==> src/rtl/fetch_unit_pkg.sv <==
// Shared types and default sizes for the fetch stage.
package fetch_unit_pkg;

    typedef enum logic [1:0] {
        IDLE = 2'd0,
        LOAD = 2'd1,
        RUN  = 2'd2,
        HALT = 2'd3
    } fetch_state_t;

    localparam int PC_W   = 10;
    localparam int LUT_AW = 5;
    localparam int CNT_W  = 16;

endpackage

==> src/rtl/fetch_unit_branch_lut.sv <==
// Writable table of absolute branch targets: one synchronous write port and one combinational read port.
module branch_lut #(
    parameter int AW = 5,
    parameter int DW = 10
) (
    input  logic          i_clk,
    input  logic          i_rst_n,
    input  logic          i_wrEn,
    input  logic [AW-1:0] i_wrAddr,
    input  logic [DW-1:0] i_wrData,
    input  logic [AW-1:0] i_rdAddr,
    output logic [DW-1:0] o_rdData
);

    logic [DW-1:0] r_table [2**AW];

    always_ff @(posedge i_clk or negedge i_rst_n) begin
        if (!i_rst_n) begin
            for (int i = 0; i < 2**AW; i++) begin
                r_table[i] <= '0;
            end
        end else if (i_wrEn) begin
            r_table[i_wrAddr] <= i_wrData;
        end
    end

    // The read returns the value stored before any same-cycle write lands.
    assign o_rdData = r_table[i_rdAddr];

endmodule

==> src/rtl/fetch_unit.sv <==
// Program counter and fetch sequencer: start load, sequential advance, LUT-based branches, halt.
module fetch_unit
    import fetch_unit_pkg::*;
#(
    parameter int PC_W   = fetch_unit_pkg::PC_W,
    parameter int LUT_AW = fetch_unit_pkg::LUT_AW,
    parameter int CNT_W  = fetch_unit_pkg::CNT_W
) (
    input  logic              Clk,
    input  logic              Reset,
    input  logic              Start,
    input  logic [PC_W-1:0]   StartAddr,
    input  logic              Ack,
    input  logic              BranchEn,
    input  logic              BranchTaken,
    input  logic [LUT_AW-1:0] BranchIdx,
    input  logic              Stall,
    input  logic              LutWrEn,
    input  logic [LUT_AW-1:0] LutWrAddr,
    input  logic [PC_W-1:0]   LutWrData,
    output logic [PC_W-1:0]   ProgCtr,
    output logic              Fetching,
    output logic              Done,
    output logic              PcWrap,
    output logic [CNT_W-1:0]  CycleCnt
);

    fetch_state_t    r_state;
    logic [PC_W-1:0]  r_pc;
    logic [CNT_W-1:0] r_cycleCnt;
    logic             r_pcWrap;
    logic [PC_W-1:0]  w_lutTarget;

    branch_lut #(
        .AW (LUT_AW),
        .DW (PC_W)
    ) u_lut (
        .i_clk    (Clk),
        .i_rst_n  (Reset),
        .i_wrEn   (LutWrEn),
        .i_wrAddr (LutWrAddr),
        .i_wrData (LutWrData),
        .i_rdAddr (BranchIdx),
        .o_rdData (w_lutTarget)
    );

    // Start overrides everything; within RUN, Ack beats Stall which beats a taken branch.
    always_ff @(posedge Clk or negedge Reset) begin
        if (!Reset) begin
            r_state    <= IDLE;
            r_pc       <= '0;
            r_cycleCnt <= '0;
            r_pcWrap   <= 1'b0;
        end else begin
            r_pcWrap <= 1'b0;
            if (Start) begin
                r_state    <= LOAD;
                r_pc       <= StartAddr;
                r_cycleCnt <= '0;
            end else begin
                case (r_state)
                    IDLE: r_state <= IDLE;
                    LOAD: r_state <= RUN;
                    RUN: begin
                        if (r_cycleCnt != {CNT_W{1'b1}}) begin
                            r_cycleCnt <= r_cycleCnt + CNT_W'(1);
                        end
                        if (Ack) begin
                            r_state <= HALT;
                        end else if (Stall) begin
                            r_pc <= r_pc;
                        end else if (BranchEn && BranchTaken) begin
                            r_pc <= w_lutTarget;
                        end else begin
                            r_pc     <= r_pc + PC_W'(1);
                            r_pcWrap <= (r_pc == {PC_W{1'b1}});
                        end
                    end
                    HALT: r_state <= HALT;
                    default: r_state <= IDLE;
                endcase
            end
        end
    end

    assign ProgCtr  = r_pc;
    assign CycleCnt = r_cycleCnt;
    assign PcWrap   = r_pcWrap;
    assign Fetching = (r_state == RUN);
    assign Done     = (r_state == HALT);

endmodule

==> config.mk <==
export PLATFORM = asap7
export DESIGN_NAME = fetch_unit
export DESIGN_NICKNAME = d
export VERILOG_FILES = /design/src/rtl/fetch_unit_pkg.sv /design/src/rtl/fetch_unit_branch_lut.sv /design/src/rtl/fetch_unit.sv
export SDC_FILE = /design/constraint.sdc
export NUM_CORES = 1
export LEC_CHECK = 0
export BUFFER_PORTS_ARGS = -buffer_cell BUFx2_ASAP7_75t_R
export CAP_MARGIN = 20
export CELL_PAD_IN_SITES_DETAIL_PLACEMENT = 1
export CELL_PAD_IN_SITES_GLOBAL_PLACEMENT = 2
export CORE_MARGIN = 1
export CORE_UTILIZATION = 43
export CORNER = BC
export DETAILED_ROUTE_END_ITERATION = 10
export PLACE_DENSITY_LB_ADDON = 0.05
export RECOVER_POWER = 100
export SETUP_SLACK_MARGIN = 10.0
export SYNTH_ARGS = -nofsm -noshare
export SYNTH_HDL_FRONTEND = slang
export SYNTH_SLANG_ARGS = --single-unit
==> constraint.sdc <==
# times in ps, capacitances in fF
create_clock -name Clk -period 267 [get_ports Clk]
set_input_delay 13.35 -clock Clk [delete_from_list [all_inputs] [get_ports Clk]]
set_output_delay 13.35 -clock Clk [all_outputs]
set_load 2 [all_outputs]
==> asap7_excerpts/config.mk <==
# Excerpt of asap7/config.mk
# The design's config.mk overrides what is set with ?=.
export DONT_USE_CELLS          = *x1p*_ASAP7* *xp*_ASAP7*
export DONT_USE_CELLS          += SDF* ICG*
export MIN_ROUTING_LAYER       ?= M2
export MIN_CLK_ROUTING_LAYER   ?= M4
export MAX_ROUTING_LAYER       ?= M7
==> asap7_excerpts/tech.lef <==
# Excerpt of asap7/lef/asap7_tech_1x_201209.lef
LAYER M1
  TYPE ROUTING ;
  DIRECTION VERTICAL ;
  PITCH 0.036 ;
  WIDTH 0.018 ;
END M1
LAYER M2
  TYPE ROUTING ;
  DIRECTION HORIZONTAL ;
  WIDTH 0.018 ;
  PITCH 0.045 0.036 ;
END M2
LAYER M3
  TYPE ROUTING ;
  DIRECTION VERTICAL ;
  PITCH 0.036 ;
  WIDTH 0.018 ;
END M3
LAYER M4
  TYPE ROUTING ;
  DIRECTION HORIZONTAL ;
  PITCH 0.048 ;
  WIDTH 0.024 ;
END M4
LAYER M5
  TYPE ROUTING ;
  DIRECTION VERTICAL ;
  PITCH 0.048 ;
  WIDTH 0.024 ;
END M5
LAYER M6
  TYPE ROUTING ;
  DIRECTION HORIZONTAL ;
  PITCH 0.064 ;
  WIDTH 0.032 ;
END M6
LAYER M7
  TYPE ROUTING ;
  DIRECTION VERTICAL ;
  PITCH 0.064 ;
  WIDTH 0.032 ;
  TYPE ROUTING ;
  DIRECTION VERTICAL ;
END M7
# Excerpt of asap7/lef/asap7sc7p5t_28_R_1x_220121a.lef
SITE asap7sc7p5t
  CLASS CORE ;
  SIZE 0.054 BY 0.270 ;
END asap7sc7p5t
==> asap7_excerpts/setRC.tcl <==
# Excerpt of asap7/setRC.tcl
# kohm/um and fF/um, for estimates until the routed wires are extracted.
set_layer_rc -layer M2 -resistance 4.62311E-02 -capacitance 1.84542E-01
set_layer_rc -layer M3 -resistance 3.63251E-02 -capacitance 1.53955E-01
set_layer_rc -layer M4 -resistance 2.03083E-02 -capacitance 1.89434E-01
set_layer_rc -layer M5 -resistance 1.93005E-02 -capacitance 1.71593E-01
set_layer_rc -layer M6 -resistance 1.18619E-02 -capacitance 1.76146E-01
set_layer_rc -layer M7 -resistance 1.25311E-02 -capacitance 1.47030E-01
set_wire_rc -signal -resistance 3.23151E-02 -capacitance 1.73323E-01
set_wire_rc -clock -resistance 5.13971E-02 -capacitance 1.44549E-01
==> asap7_excerpts/cells.lib <==
/* Parts of the Liberty data used for synthesis and timing (excerpt, values as in the source). It
   holds, for a selection of cell families, the type with the most total area after synthesis (run
   1). It also covers part of the worst setup path after layout (run 1). Delay tables are given for
   some arcs of that path, cut to the rows and columns near its slews and loads. Further tables are
   examples, with their first few index points only. All files have the units and conditions of the
   first. Other cells, attributes and tables are omitted. */
/* asap7/lib/NLDM/asap7sc7p5t_AO_RVT_FF_nldm_211120.lib.gz */
library (asap7sc7p5t_AO_RVT_FF_nldm_211120) {
  delay_model : table_lookup;
  capacitive_load_unit (1,ff);
  leakage_power_unit : "1pW";
  time_unit : "1ps";
  voltage_unit : "1V";
  nom_temperature : 0;
  nom_voltage : 0.77;
  operating_conditions (PVT_0P77V_0C) {
    process : 1;
    temperature : 0;
    voltage : 0.77;
  }
  lu_table_template (delay_template_7x7_x1) {
    variable_1 : input_net_transition;
    variable_2 : total_output_net_capacitance;
  }
  cell (AO21x1_ASAP7_75t_R) {
    area : 0.08748;
    leakage_power () {
      value : 82.0151;
    }
    pin (Y) {
      direction : output;
      function : "(A1 * A2) + (B)";
      max_capacitance : 46.08;
    }
    pin (A1) {
      direction : input;
      capacitance : 0.620008;
    }
    pin (A2) {
      direction : input;
      capacitance : 0.634173;
    }
    pin (B) {
      direction : input;
      capacitance : 0.634463;
    }
  }
  cell (AOI21x1_ASAP7_75t_R) {
    area : 0.11664;
    pin (Y) {
      direction : output;
      function : "(!A1 * !B) + (!A2 * !B)";
      max_capacitance : 23.04;
      timing () {
        related_pin : "A2";
        timing_sense : negative_unate;
        timing_type : combinational;
        cell_rise (delay_template_7x7_x1) {
          index_1 ("5, 10, 20, 40");
          index_2 ("0.36, 0.72");
          values ( \
            "6.61904, 7.57595", \
            "7.76555, 8.77546", \
            "9.39493, 10.5845", \
            "11.7534, 13.1869" \
          );
        }
      }
    }
    pin (A1) {
      direction : input;
      capacitance : 1.23979;
    }
    pin (A2) {
      direction : input;
      capacitance : 1.08977;
    }
    pin (B) {
      direction : input;
      capacitance : 1.24162;
    }
  }
}
/* asap7/lib/NLDM/asap7sc7p5t_INVBUF_RVT_FF_nldm_220122.lib.gz */
library (asap7sc7p5t_INVBUF_RVT_FF_nldm_211120) {
  lu_table_template (delay_template_7x7_x1) {
    variable_1 : input_net_transition;
    variable_2 : total_output_net_capacitance;
  }
  cell (BUFx2_ASAP7_75t_R) {
    area : 0.0729;
    pin (Y) {
      direction : output;
      function : "A";
      max_capacitance : 92.16;
      timing () {
        related_pin : "A";
        timing_sense : positive_unate;
        timing_type : combinational;
        cell_rise (delay_template_7x7_x1) {
          index_1 ("10, 20");
          index_2 ("1.44, 2.88");
          values ( \
            "14.375, 16.6819", \
            "17.1077, 19.4002" \
          );
        }
      }
    }
    pin (A) {
      direction : input;
      capacitance : 0.577042;
    }
  }
}
/* asap7/lib/NLDM/asap7sc7p5t_OA_RVT_FF_nldm_211120.lib.gz */
library (asap7sc7p5t_OA_RVT_FF_nldm_211120) {
  cell (OA21x2_ASAP7_75t_R) {
    area : 0.10206;
    leakage_power () {
      value : 118.393;
    }
    pin (Y) {
      direction : output;
      function : "(A1 * B) + (A2 * B)";
      max_capacitance : 92.16;
    }
    pin (A1) {
      direction : input;
      capacitance : 0.618357;
    }
    pin (A2) {
      direction : input;
      capacitance : 0.64849;
    }
    pin (B) {
      direction : input;
      capacitance : 0.636321;
    }
  }
}
/* asap7/lib/NLDM/asap7sc7p5t_SIMPLE_RVT_FF_nldm_211120.lib.gz */
library (asap7sc7p5t_SIMPLE_RVT_FF_nldm_250407) {
  lu_table_template (delay_template_7x7) {
    variable_1 : input_net_transition;
    variable_2 : total_output_net_capacitance;
  }
  power_lut_template (power_template_7x7) {
    variable_1 : input_transition_time;
    variable_2 : total_output_net_capacitance;
  }
  cell (NAND2x1_ASAP7_75t_R) {
    area : 0.08748;
    cell_leakage_power : 73.0228;
    leakage_power () {
      value : 73.0228;
    }
    pin (Y) {
      direction : output;
      function : "(!A) + (!B)";
      max_capacitance : 46.08;
      internal_power () {
        related_pin : "B";
        rise_power (power_template_7x7) {
          index_1 ("5, 10");
          index_2 ("0.72, 1.44, 2.88");
          values ( \
            "0.258992, 0.283162, 0.305277", \
            "0.236216, 0.257186, 0.281577" \
          );
        }
      }
    }
    pin (A) {
      direction : input;
      capacitance : 1.07898;
    }
    pin (B) {
      direction : input;
      capacitance : 1.08055;
    }
  }
  cell (OR2x2_ASAP7_75t_R) {
    area : 0.08748;
    pin (Y) {
      direction : output;
      function : "(A) + (B)";
      max_capacitance : 92.16;
      timing () {
        related_pin : "A";
        timing_sense : positive_unate;
        timing_type : combinational;
        cell_fall (delay_template_7x7) {
          index_1 ("20, 40, 80");
          index_2 ("1.44, 2.88");
          values ( \
            "20.041, 22.4971", \
            "23.4809, 26.0188", \
            "28.4383, 31.1127" \
          );
        }
      }
    }
    pin (A) {
      direction : input;
      capacitance : 0.574119;
    }
    pin (B) {
      direction : input;
      capacitance : 0.572042;
    }
  }
  cell (OR3x1_ASAP7_75t_R) {
    area : 0.08748;
    pin (Y) {
      direction : output;
      function : "(A) + (B) + (C)";
      max_capacitance : 46.08;
      timing () {
        related_pin : "A";
        timing_sense : positive_unate;
        timing_type : combinational;
        cell_fall (delay_template_7x7) {
          index_1 ("20, 40, 80");
          index_2 ("1.44, 2.88, 5.76");
          values ( \
            "24.6317, 28.8915, 36.2849", \
            "29.1725, 33.542, 41.0852", \
            "35.8486, 40.2492, 47.8224" \
          );
        }
      }
      timing () {
        related_pin : "B";
        timing_sense : positive_unate;
        timing_type : combinational;
        cell_fall (delay_template_7x7) {
          index_1 ("5, 10, 20, 40");
          index_2 ("0.72, 1.44");
          values ( \
            "19.2169, 21.7814", \
            "20.2748, 22.8326", \
            "22.4748, 25.0305", \
            "25.9875, 28.6273" \
          );
        }
      }
    }
    pin (A) {
      direction : input;
      capacitance : 0.653695;
    }
    pin (B) {
      direction : input;
      capacitance : 0.613187;
    }
    pin (C) {
      direction : input;
      capacitance : 0.646268;
    }
  }
  cell (OR4x1_ASAP7_75t_R) {
    area : 0.10206;
    pin (Y) {
      direction : output;
      function : "(A) + (B) + (C) + (D)";
      max_capacitance : 46.08;
      timing () {
        related_pin : "D";
        timing_sense : positive_unate;
        timing_type : combinational;
        cell_fall (delay_template_7x7) {
          index_1 ("5, 10, 20, 40");
          index_2 ("0.72, 1.44, 2.88, 5.76, 11.52");
          values ( \
            "25.4774, 28.3551, 33.0621, 40.9857, 55.1036", \
            "26.2724, 29.148, 33.85, 41.7729, 55.8902", \
            "27.7786, 30.6621, 35.3639, 43.2724, 57.4055", \
            "30.1552, 33.0999, 37.8695, 45.8455, 59.9948" \
          );
        }
      }
    }
    pin (A) {
      direction : input;
      capacitance : 0.65693;
    }
    pin (B) {
      direction : input;
      capacitance : 0.613645;
    }
    pin (C) {
      direction : input;
      capacitance : 0.612334;
    }
    pin (D) {
      direction : input;
      capacitance : 0.630443;
    }
  }
}
/* asap7/lib/NLDM/asap7sc7p5t_SEQ_RVT_FF_nldm_220123.lib */
library (asap7sc7p5t_SEQ_RVT_FF_nldm_220123) {
  lu_table_template (delay_template_7x7) {
    variable_1 : input_net_transition;
    variable_2 : total_output_net_capacitance;
  }
  power_lut_template (passive_power_template_7x1) {
    variable_1 : input_transition_time;
  }
  cell (DFFASRHQNx1_ASAP7_75t_R) {
    area : 0.37908;
    leakage_power () {
      value : 190.671;
    }
    pin (QN) {
      direction : output;
      function : "IQN";
      max_capacitance : 46.08;
      timing () {
        related_pin : "CLK";
        timing_sense : non_unate;
        timing_type : rising_edge;
        cell_fall (delay_template_7x7) {
          index_1 ("5, 10, 20, 40");
          index_2 ("1.44, 2.88, 5.76");
          values ( \
            "40.4407, 46.7566, 56.3899", \
            "41.9779, 48.2945, 57.9249", \
            "44.7739, 51.0991, 60.73", \
            "48.9207, 55.2367, 64.8754" \
          );
        }
      }
    }
    pin (CLK) {
      direction : input;
      capacitance : 0.503152;
      internal_power () {
        when : "(!D * !RESETN * !SETN * !QN)";
        rise_power (passive_power_template_7x1) {
          index_1 ("5, 10, 20");
          values ( \
            "0.3345, 0.32966, 0.324972" \
          );
        }
      }
    }
    pin (D) {
      direction : input;
      capacitance : 0.623429;
    }
    pin (RESETN) {
      direction : input;
      capacitance : 0.802909;
    }
    pin (SETN) {
      direction : input;
      capacitance : 1.16446;
    }
    ff (IQN,IQNN) {
      clear : "!SETN";
      clocked_on : "CLK";
      next_state : "!D";
      preset : "!RESETN";
    }
  }
}
; Use of the excerpt's cells after synthesis (run 1)
[synth_cell_usage]
columns = cell_type, n, area_um2
row1 = DFFASRHQNx1, 349, 132.299
row2 = NAND2x1, 316, 27.644
row3 = OA21x2, 183, 18.677
row4 = AO21x1, 212, 18.546
row5 = BUFx2, 140, 10.206
row6 = OR2x2, 35, 3.062
row7 = OR3x1, 34, 2.974
row8 = OR4x1, 17, 1.735
row9 = AOI21x1, 5, 0.583
row10 = other types (23), 628, 55.973
row11 = total, 1919, 271.698

; Cell delays on the worst setup path of the routed design (run 1)
; With extracted wires. A load is pins plus wire; the timer also models wire resistance, so a delay can differ from the table's value at that load.
[layout_launch]
path_type = register -> register
launch_clk_at_ps = 70.4
[layout_arcs]
columns = cell_type, pins, edge_in_out, input_wire_delay_ps, in_slew_ps, output_load_fF, cell_delay_ps, t_out_ps
row1 = DFFASRHQNx1, CLK->QN, rise->fall, 0.0, 13.0, 4.14, 53.2, 123.6
row2 = OR3x1, A->Y, fall->fall, 0.3, 34.4, 5.32, 38.2, 162.0
row3 = OR2x2, A->Y, fall->fall, 0.8, 32.7, 2.11, 23.3, 186.2
row4 = OR3x1, B->Y, fall->fall, 0.2, 10.3, 0.72, 20.3, 206.7
row5 = OR4x1, D->Y, fall->fall, 0.1, 8.8, 4.42, 37.6, 244.3
row6 = OR4x1, D->Y, fall->fall, 0.4, 30.1, 1.29, 31.2, 275.9
row7 = AOI21x1, A2->Y, fall->rise, 0.1, 13.6, 0.61, 9.1, 285.1
row8 = BUFx2, A->Y, rise->rise, 0.0, 11.5, 0.78, 13.7, 298.8
[layout_capture]
arrival_time_ps = 298.9
required_ps = 324.8
setup_slack_ps = 25.9

==> summary.txt, run 1 <==
max-cap viol count - 0
Pint - 0.00388 W
Inserted Clock Buffers - 20
RSZ-0062 raised after global routing - false
Slew Viols, Final - 53
Switch Pwr - 0.00169 W
WP data arrival - 299 ps
worst clock skew - 9.77 ps
Setup WS post-layout - 25.9 ps
count leader, synth - DFFASRHQNx1
Placed Area - 293 um2
Setup Buffers After CTS - 0
Syn. warnings - 1
setup TNS - 0 ps
die span in x - 27.1 um
Vias - 19600
Switching Share - 30.3%
post-synth cell types - 32
fin area - 305 um2
Clock power frac - 27.5%
CTS tree - built
Port-buffer cells - 66
share of cells above drive strength 1 - 27.8%
WHS Path Cells - 4
Util after Layout - 48.9%
PD cells - 18200 nW/um2
CTS Root Buffer Type - BUFx8
first drt pass iteration count - 4
Sequential Area - 132 um2
largest net degree at the start of global routing - 74
relative slew slack - -27.9%
hold slack - 0.981 ps
combinational share of power - 26.1%
CTS Hold Buffers Added - 63
Worst-path clk slew - 18 ps
Nets - 2363
Worst-Skew Late Latency - 73 ps
final setup vio count - 0
synthesized instance count - 1919
clk buf depth - 3
Yosys top cell by area - DFFASRHQNx1
HP Class - in -> reg
cell area after synthesis - 272 um2
area share of the largest cell type after synthesis - 48.7%
startpoint types - flop
most frequent cells after synthesis - DFFASRHQNx1, NAND2x1, AO21x1
Die Y-Extent - 27.1 um
routed len/inst - 2.94 um
IO Pins - 67
crit path time final - 241 ps
Initial Util - 43.6%
H-tree Lvls - 1
antenna cells - 0
CP endpoint kind - flop
die area - 736 um2
failing checks - max-slew violations
post-DP HPWL - 5.05 mm
ranking of synthesized cells by area - DFFASRHQNx1, NAND2x1, OA21x2, AO21x1, OA211x2
final wirelength - 7.55 mm
Core Rows - 92
Fillers - 4129
Max Fanout on Critical Path - 6
total gr overflow - 0
Multi-input gate area - 120 um2
Peak VDD IR - 8.99 mV
syn avg cell area - 0.142 um2
WP data required - 325 ps
Core Region - 624 um2
Routability Congestion - 0.605
drt drc - 0
reg-to-reg critical path startpoint - CycleCnt[2]
outcome - complete, but fails checks
fmax - 4.15 GHz
area grow syn2layout - 12.3%
final hold vios - 0
gr usage total - 12.1%
hold wc startpoint - LutWrAddr[0]
Clock Sinks - 349
CP Class - reg -> reg
worst reg2reg path depth - 7
pre-CTS setup slack - 40.2 ps
register bit total from synthesis - 349
vias per cell - 7.63
Final period util - 90.3%
Pleak - 149 nW
post-route ant nets - 0
ys async rst share - 100%
Seq/Total Area, Yosys - 48.7%
top_reg_cell synth - DFFASRHQNx1
Worst Setup SP - CycleCnt[2]
first-pass GRT wire length - 11.0 mm
number of global-route vias before repair - 17400
drt initial violations - 606
Slew @ Worst Pin - 409 ps
Reg power frac - 46.4%
==> critical path: stages, from the launching register on <==
cell and delay, ps:
DFFASRHQNx1 53, OR3x1 38, OR2x2 23, OR3x1 20, OR4x1 38, OR4x1 31
AOI21x1 9, BUFx2 14
==> layer usage <==
metal / GRT usage [%] / up-vias / share of wire [%] / wire length [um]
M3: 26.3 / 917 / 52 / 3910
M4: 1.83 / 79 / 7.0 / 530
M7: 0 / - / 0 / 0
M2: 29.4 / 11700 / 40 / 2990
M1: - / 6884 / - / -
M5: 1.32 / 2 / 1.5 / 114
M6: 0 / 0 / 0 / 0
==> cells in the final DEF, fill, tap and decap left out, types with 5 or more instances in the layout <==
master and count:
OA21x2 183, OA222x2 8, XNOR2x2 9, AND3x1 59, BUFx2 162, NOR2x1 130
OA33x2 14, BUFx6f 8, AND2x2 29, OR5x1 5, BUFx3 25, OA211x2 133
AO21x1 212, INVx1 174, DFFASRHQNx1 349, OR2x2 35, BUFx16f 18, TIEHIx1 349
AO221x1 5, AND4x1 6, AOI21x1 5, OR4x1 17, OR3x1 34, NAND2x1 316
OAI21x1 20, BUFx8 9
==> per-stage QoR <==
step                total power, W  instances
floorplan                  0.00380       2267
global placement           0.00403       2470
detailed placement         0.00405       2470
CTS                        0.00559       2568
global route               0.00572       2569
finish                     0.00557       2569
==> kinds of logic (layout without fill, tap and decap cells) <==
family | Yosys count | after routing | synth area share, %
XOR/XNOR | 10 | 10 | 0.590
AO/OA/AOI/OAI | 595 | 595 | 22.9
other | 1 | 349 | 0.0161
buffers and inverters | 333 | 404 | 7.27
flip-flops | 349 | 349 | 48.7
AND/OR/NAND/NOR | 631 | 631 | 20.5
==> state kept, by name, indices dropped and copies added, names as in the netlist <==
| name | count |
|---|---|
| ProgCtr | 10 |
| CycleCnt | 16 |
| PcWrap | 1 |
| r_state | 2 |
| u_lut.r_table | 320 |
==> power groups by stage <==
stage | clock network (W) | logic, W | registers (W)
after floorplan | 0 | 0.00121 | 0.00259
after global placement | 0 | 0.00141 | 0.00262
after detailed placement | 0 | 0.00143 | 0.00262
after CTS | 0.00154 | 0.00146 | 0.00258
after global routing | 0.00160 | 0.00152 | 0.00260
final | 0.00153 | 0.00145 | 0.00258
==> final timing paths <==
kind | slack (ps) | to
min reg2reg | 48 | u_lut.r_table[159]
max reg2reg | 26 | CycleCnt[15]
max in group asynchronous | 91 | u_lut.r_table[63]
min in group asynchronous | 23 | u_lut.r_table[190]
min | 1 | u_lut.r_table[237]
max | 26 | CycleCnt[15]
==> layout make-up <==
type | instances | area share (%)
inverters | 175 | 2.51
clock inverters | 4 | 0.0956
multi-input cells | 1236 | 39.2
clock buffers | 31 | 2.56
flip-flops and latches | 349 | 43.4
tie cells | 349 | 5.00
well taps | 231 | 2.21
repair buffers | 194 | 5.08
Note: power is estimated with default switching activity, not from simulation.
==> inputs of run 2 (changes only) <==
--- a/config.mk
+++ b/config.mk
@@ -7,2 +7,3 @@
 export LEC_CHECK = 0
+export ABC_CLOCK_PERIOD_IN_PS = 267
 export BUFFER_PORTS_ARGS = -buffer_cell BUFx2_ASAP7_75t_R
==> constraint.sdc (replaced) <==
# times in ps, capacitances in fF
create_clock -name Clk -period 267 [get_ports Clk]
set_input_delay 53.4 -clock Clk [delete_from_list [all_inputs] [get_ports Clk]]
set_output_delay 53.4 -clock Clk [all_outputs]
set_load 2 [all_outputs]
==> summary.txt, run 2 (synthesis gave the netlist of run 1 again) <==
outcome - complete, but fails checks (unchanged)
failing checks - max-slew violations (unchanged)
Die Y-Extent - 27.1 um (unchanged)
setup TNS - 0 ps (unchanged)
antenna cells - 0 (unchanged)
total gr overflow - 0 (unchanged)
final wirelength - 7.57 mm (was 7.55 mm)
PD cells - 18500 nW/um2 (was 18200 nW/um2)
clk buf depth - 3 (unchanged)
max reg flops - 320 (unchanged)
grt M3 use - 26.7% (was 26.3%)
Pint - 0.00391 W (was 0.00388 W)
most frequent cells in the layout - DFFASRHQNx1, TIEHIx1, NAND2x1 (unchanged)
Worst-Skew Late Latency - 74 ps (was 73 ps)
Vias - 19700 (was 19600)
WP data required - 214 ps (was 325 ps)
number of global-route vias before repair - 17600 (was 17400)
Top reg by flops - u_lut.r_table (unchanged)
Peak VDD IR - 6.52 mV (was 8.99 mV)
fmax - 4.05 GHz (was 4.15 GHz)
largest net degree at the start of global routing - 73 (was 74)
Pleak - 150 nW (was 149 nW)
Switching Share - 30.6% (was 30.3%)
grt M4 use - 2.12% (was 1.83%)
Inserted Clock Buffers - 21 (was 20)
vias per cell - 7.72 (was 7.63)
Nets - 2340 (was 2363)
startpoint types - flop (unchanged)
Util after Layout - 48.9% (about the same)
final hold vios - 0 (unchanged)
relative slew slack - -18.4% (was -27.9%)
post-route ant nets - 0 (unchanged)
die span in x - 27.1 um (unchanged)
final setup vio count - 0 (unchanged)
WP data arrival - 194 ps (was 299 ps)
RSZ-0062 raised after global routing - false (unchanged)
H-tree Lvls - 1 (unchanged)
Final period util - 92.5% (was 90.3%)
CP Class - reg -> out (was reg -> reg)
Final Power - 0.00564 W (was 0.00557 W)
Core Region - 624 um2 (unchanged)
M2 Use GR - 29.1% (was 29.4%)
first drt pass iteration count - 4 (unchanged)
Port-buffer cells - 66 (unchanged)
drt drc - 0 (unchanged)
Reg power frac - 45.9% (was 46.4%)
Max Fanout on Critical Path - 6 (unchanged)
first-pass GRT wire length - 11.1 mm (was 11.0 mm)
Core Rows - 92 (unchanged)
Initial Util - 43.6% (unchanged)
Setup Buffers After CTS - 0 (unchanged)
routed len/inst - 2.97 um (was 2.94 um)
HP Class - in -> reg (unchanged)
Switch Pwr - 0.00173 W (was 0.00169 W)
Slew @ Worst Pin - 379 ps (was 409 ps)
Routability Congestion - 0.596 (was 0.605)
gr usage total - 12.2% (was 12.1%)
crit path time final - 247 ps (was 241 ps)
CTS tree - built (unchanged)
Worst-path clk slew - 14 ps (was 18 ps)
max-cap viol count - 0 (unchanged)
hold slack - 11.3 ps (was 0.981 ps)
Clock Sinks - 349 (unchanged)
combinational share of power - 25.7% (was 26.1%)
area grow syn2layout - 12.2% (was 12.3%)
worst clock skew - 10.0 ps (was 9.77 ps)
CTS Root Buffer Type - BUFx8 (unchanged)
die area - 736 um2 (unchanged)
share of cells above drive strength 1 - 27.2% (was 27.8%)
post-DP HPWL - 5.19 mm (was 5.05 mm)
IO Pins - 67 (unchanged)
drt initial violations - 540 (was 606)
GR peak layer - M2 (unchanged)
Clock power frac - 28.4% (was 27.5%)
Slew Viols, Final - 55 (was 53)
CP endpoint kind - output pin (was flop)
[run 2: cell types whose count changed in the layout (fill, tap and decap cells not counted), sizes merged]
cell / before / now
INV: 179 / 180
BUF: 225 / 200
CKINVDC: 0 / 2
[run 2: layout make-up]
class / count / area [um2]
fill: 4079 / 319
sequential: 349 / 132
multi-input combinational: 1236 / 120
tie: 349 / 15.3
timing repair buffer: 170 / 14.2
clock buffer: 30 / 7.95
inverter: 175 / 7.67
tap: 231 / 6.74
clock inverter: 7 / 1.14
[run 2: metrics by stage]
step | setup slack [ps] | cells | instance area, um2
3_5_place_dp | 4.81 | 2498 | 296
5_1_grt | 9.25 | 2547 | 305
4_1_cts | 16.7 | 2547 | 306
6_report | 20.0 | 2547 | 305
2_1_floorplan | 40.9 | 2267 | 287
3_3_place_gp | 4.32 | 2498 | 296
[run 2: power groups by stage]
stage	Combinational, W	Sequential [W]	Clock, W
floorplan	0.00121	0.00259	0
global placement	0.00143	0.00262	0
detailed placement	0.00144	0.00263	0
CTS	0.00145	0.00259	0.00162
global route	0.00152	0.00261	0.00167
finish	0.00145	0.00259	0.00160
[run 2: routing by layer]
layer,share of wire (%),wire [um]
M7,0,0
M6,0,0
M5,1.5,113
M4,8.1,614
M3,52,3940
M2,38,2910
[run 2: path summary, 6_finish.rpt]
| check | end | slack, ps | from | cells past startpoint |
|---|---|---|---|---|
| max in group asynchronous | u_lut.r_table[55] | 28 | Reset | 4 |
| min in group asynchronous | u_lut.r_table[199] | 47 | Reset | 3 |
| setup reg to reg | CycleCnt[15] | 33 | CycleCnt[2] | 6 |
| hold / removal | CycleCnt[15] | 11 | Start | 3 |
| hold reg to reg | CycleCnt[15] | 44 | CycleCnt[15] | 1 |
| setup / recovery | Fetching | 20 | r_state[1] | 4 |
[run 2: critical path: stages, from the launching register on]
cell and delay, ps:
DFFASRHQNx1 49, INVx1 19, NAND2x1 29, INVx1 9, BUFx2 17
[run 2: what timing repair did]
| action | CTS | global route |
|---|---|---|
| endpoints found under the setup margin | 0 | 1 |
| hold endpoints to repair | 32 | 0 |
| hold buffers | 12 | 0 |
| gates resized for setup | 0 | 1 |
==> inputs of run 3 (changes only) <==
- BUFFER_PORTS_ARGS: -buffer_cell BUFx2_ASAP7_75t_R -> -buffer_cell BUFx4_ASAP7_75t_R
==> summary.txt, run 3 (synthesis gave the netlist of run 1 again) <==
Routability Congestion - 0.587 (was 0.596)
share of cells above drive strength 1 - 27.0% (was 27.2%)
Setup Buffers After CTS - 0 (unchanged)
first drt pass iteration count - 5 (was 4)
hold wc startpoint - StartAddr[3] (was Start)
Port-buffer cells - 66 (unchanged)
Final period util - 91.3% (was 92.5%)
worst clock skew - 9.30 ps (was 10.0 ps)
Routed M3 length - 3.86 mm (was 3.94 mm)
drt initial violations - 593 (was 540)
combinational share of power - 25.9% (was 25.7%)
die area - 736 um2 (unchanged)
number of global-route vias before repair - 17600 (about the same)
Max Fanout on Critical Path - 6 (unchanged)
final hold vios - 0 (unchanged)
Switching Share - 30.5% (was 30.6%)
Setup WS post-layout - 23.1 ps (was 20.0 ps)
area grow syn2layout - 12.5% (was 12.2%)
Switch Pwr - 0.00171 W (was 0.00173 W)
total gr overflow - 0 (unchanged)
CTS tree - built (unchanged)
Nets - 2333 (was 2340)
Pint - 0.00389 W (was 0.00391 W)
Clock power frac - 27.8% (was 28.4%)
Die Y-Extent - 27.1 um (unchanged)
PD cells - 18300 nW/um2 (was 18500 nW/um2)
WP data required - 214 ps (about the same)
Clock Sinks - 349 (unchanged)
Vias - 19400 (was 19700)
IO Pins - 67 (unchanged)
H-tree Lvls - 1 (unchanged)
gr usage total - 11.9% (was 12.2%)
Worst Setup SP - r_state[1] (unchanged)
drt drc - 0 (unchanged)
relative slew slack - 28.0% (was -18.4%)
post-DP HPWL - 5.03 mm (was 5.19 mm)
M2 WL - 2.88 mm (was 2.91 mm)
max reg flops - 320 (unchanged)
final wirelength - 7.41 mm (was 7.57 mm)
fin cells - 2540 (was 2547)
crit path time final - 244 ps (was 247 ps)
RSZ-0062 raised after global routing - false (unchanged)
M4 WL - 547 um (was 614 um)
die span in x - 27.1 um (unchanged)
reg-to-reg critical path startpoint - ProgCtr[0] (was CycleCnt[2])
Pleak - 151 nW (was 150 nW)
final setup vio count - 0 (unchanged)
CTS Root Buffer Type - BUFx8 (unchanged)
post-route ant nets - 0 (unchanged)
Top reg by flops - u_lut.r_table (unchanged)
clk buf depth - 3 (unchanged)
HP Class - in -> reg (unchanged)
Initial Util - 43.6% (unchanged)
routed len/inst - 2.92 um (was 2.97 um)
Reg power frac - 46.2% (was 45.9%)
setup TNS - 0 ps (unchanged)
CP endpoint kind - output pin (unchanged)
outcome - completed (was complete, but fails checks)
antenna cells - 0 (unchanged)
CP Class - reg -> out (unchanged)
Peak VDD IR - 7.65 mV (was 6.52 mV)
most frequent cells in the layout - DFFASRHQNx1, TIEHIx1, NAND2x1 (unchanged)
Inserted Clock Buffers - 21 (unchanged)
fmax - 4.10 GHz (was 4.05 GHz)
first-pass GRT wire length - 10.9 mm (was 11.1 mm)
largest net degree at the start of global routing - 70 (was 73)
WP data arrival - 190 ps (was 194 ps)
placed cell count - 2495 (was 2498)
Slew Viols, Final - 0 (was 55)
pre-CTS setup slack - -1.67 ps (was 4.81 ps)
Slew @ Worst Pin - 230 ps (was 379 ps)
Worst-path clk slew - 14 ps (about the same)
Core Rows - 92 (unchanged)
vias per cell - 7.65 (was 7.72)
Worst-Skew Late Latency - 73 ps (was 74 ps)
Core Region - 624 um2 (unchanged)
max-cap viol count - 0 (unchanged)
startpoint types - flop (unchanged)
==> run 3: cell count changes in the layout (fill, tap and decap cells not counted), sizes merged <==
cell     before  now
CKINVDC       2    1
BUF         200  194
==> run 3: critical path: stages (launching register included) <==
cell and delay, ps:
DFFASRHQNx1 48, INVx1 21, NAND2x2 22, INVx1 8, BUFx4 20
==> run 3: final timing paths <==
kind | cells after the start | slack (ps) | endpoint
max | 4 | 23 | Fetching
min | 2 | 4 | ProgCtr[3]
max reg2reg | 6 | 38 | ProgCtr[9]
min reg2reg | 1 | 45 | CycleCnt[15]
max in group asynchronous | 4 | 76 | r_state[0]
min in group asynchronous | 3 | 26 | u_lut.r_table[167]
==> run 3: per-stage QoR <==
step	cell area, um2	utilization [%]	total power, W	hold slack, ps
floorplan	287	-	0.00380	36.5
global placement	298	47.7	0.00405	44.3
detailed placement	298	47.7	0.00407	44.4
CTS	307	49.2	0.00562	0.125
global route	306	49.0	0.00575	1.03
finish	306	49.0	0.00560	4.07
==> run 3: cell type report <==
cell class                 count  area [um2]
sequential                   349         132
timing repair buffer         163        15.6
clock buffer                  31        7.71
tap                          231        6.74
fill                        4004         318
multi-input combinational   1236         120
inverter                     175        7.67
clock inverter                 6       0.802
tie                          349        15.3
==> run 3: what timing repair did <==
item / in CTS / in global routing
gates resized for setup: 0 / 1
hold buffers: 8 / 0
endpoints found under the setup margin: 0 / 1
hold endpoints to repair: 50 / 0
==> run 3: power by group through the flow <==
stage / Combinational, W / Clock (W) / Sequential, W
final: 0.00145 / 0.00156 / 0.00259
after global routing: 0.00152 / 0.00162 / 0.00261
after CTS: 0.00145 / 0.00157 / 0.00259
after detailed placement: 0.00144 / 0 / 0.00262
after global placement: 0.00143 / 0 / 0.00262
after floorplan: 0.00121 / 0 / 0.00259
==> run 3: layer usage <==
layer | vias to the layer above | global-route usage [%] | share of wire [%]
M1 | 6825 | - | -
M2 | 11600 | 28.2 | 39
M3 | 948 | 26.0 | 52
M4 | 76 | 1.85 | 7.4
M5 | 0 | 1.74 | 1.7
M6 | 0 | 0 | 0
M7 | - | 0 | 0
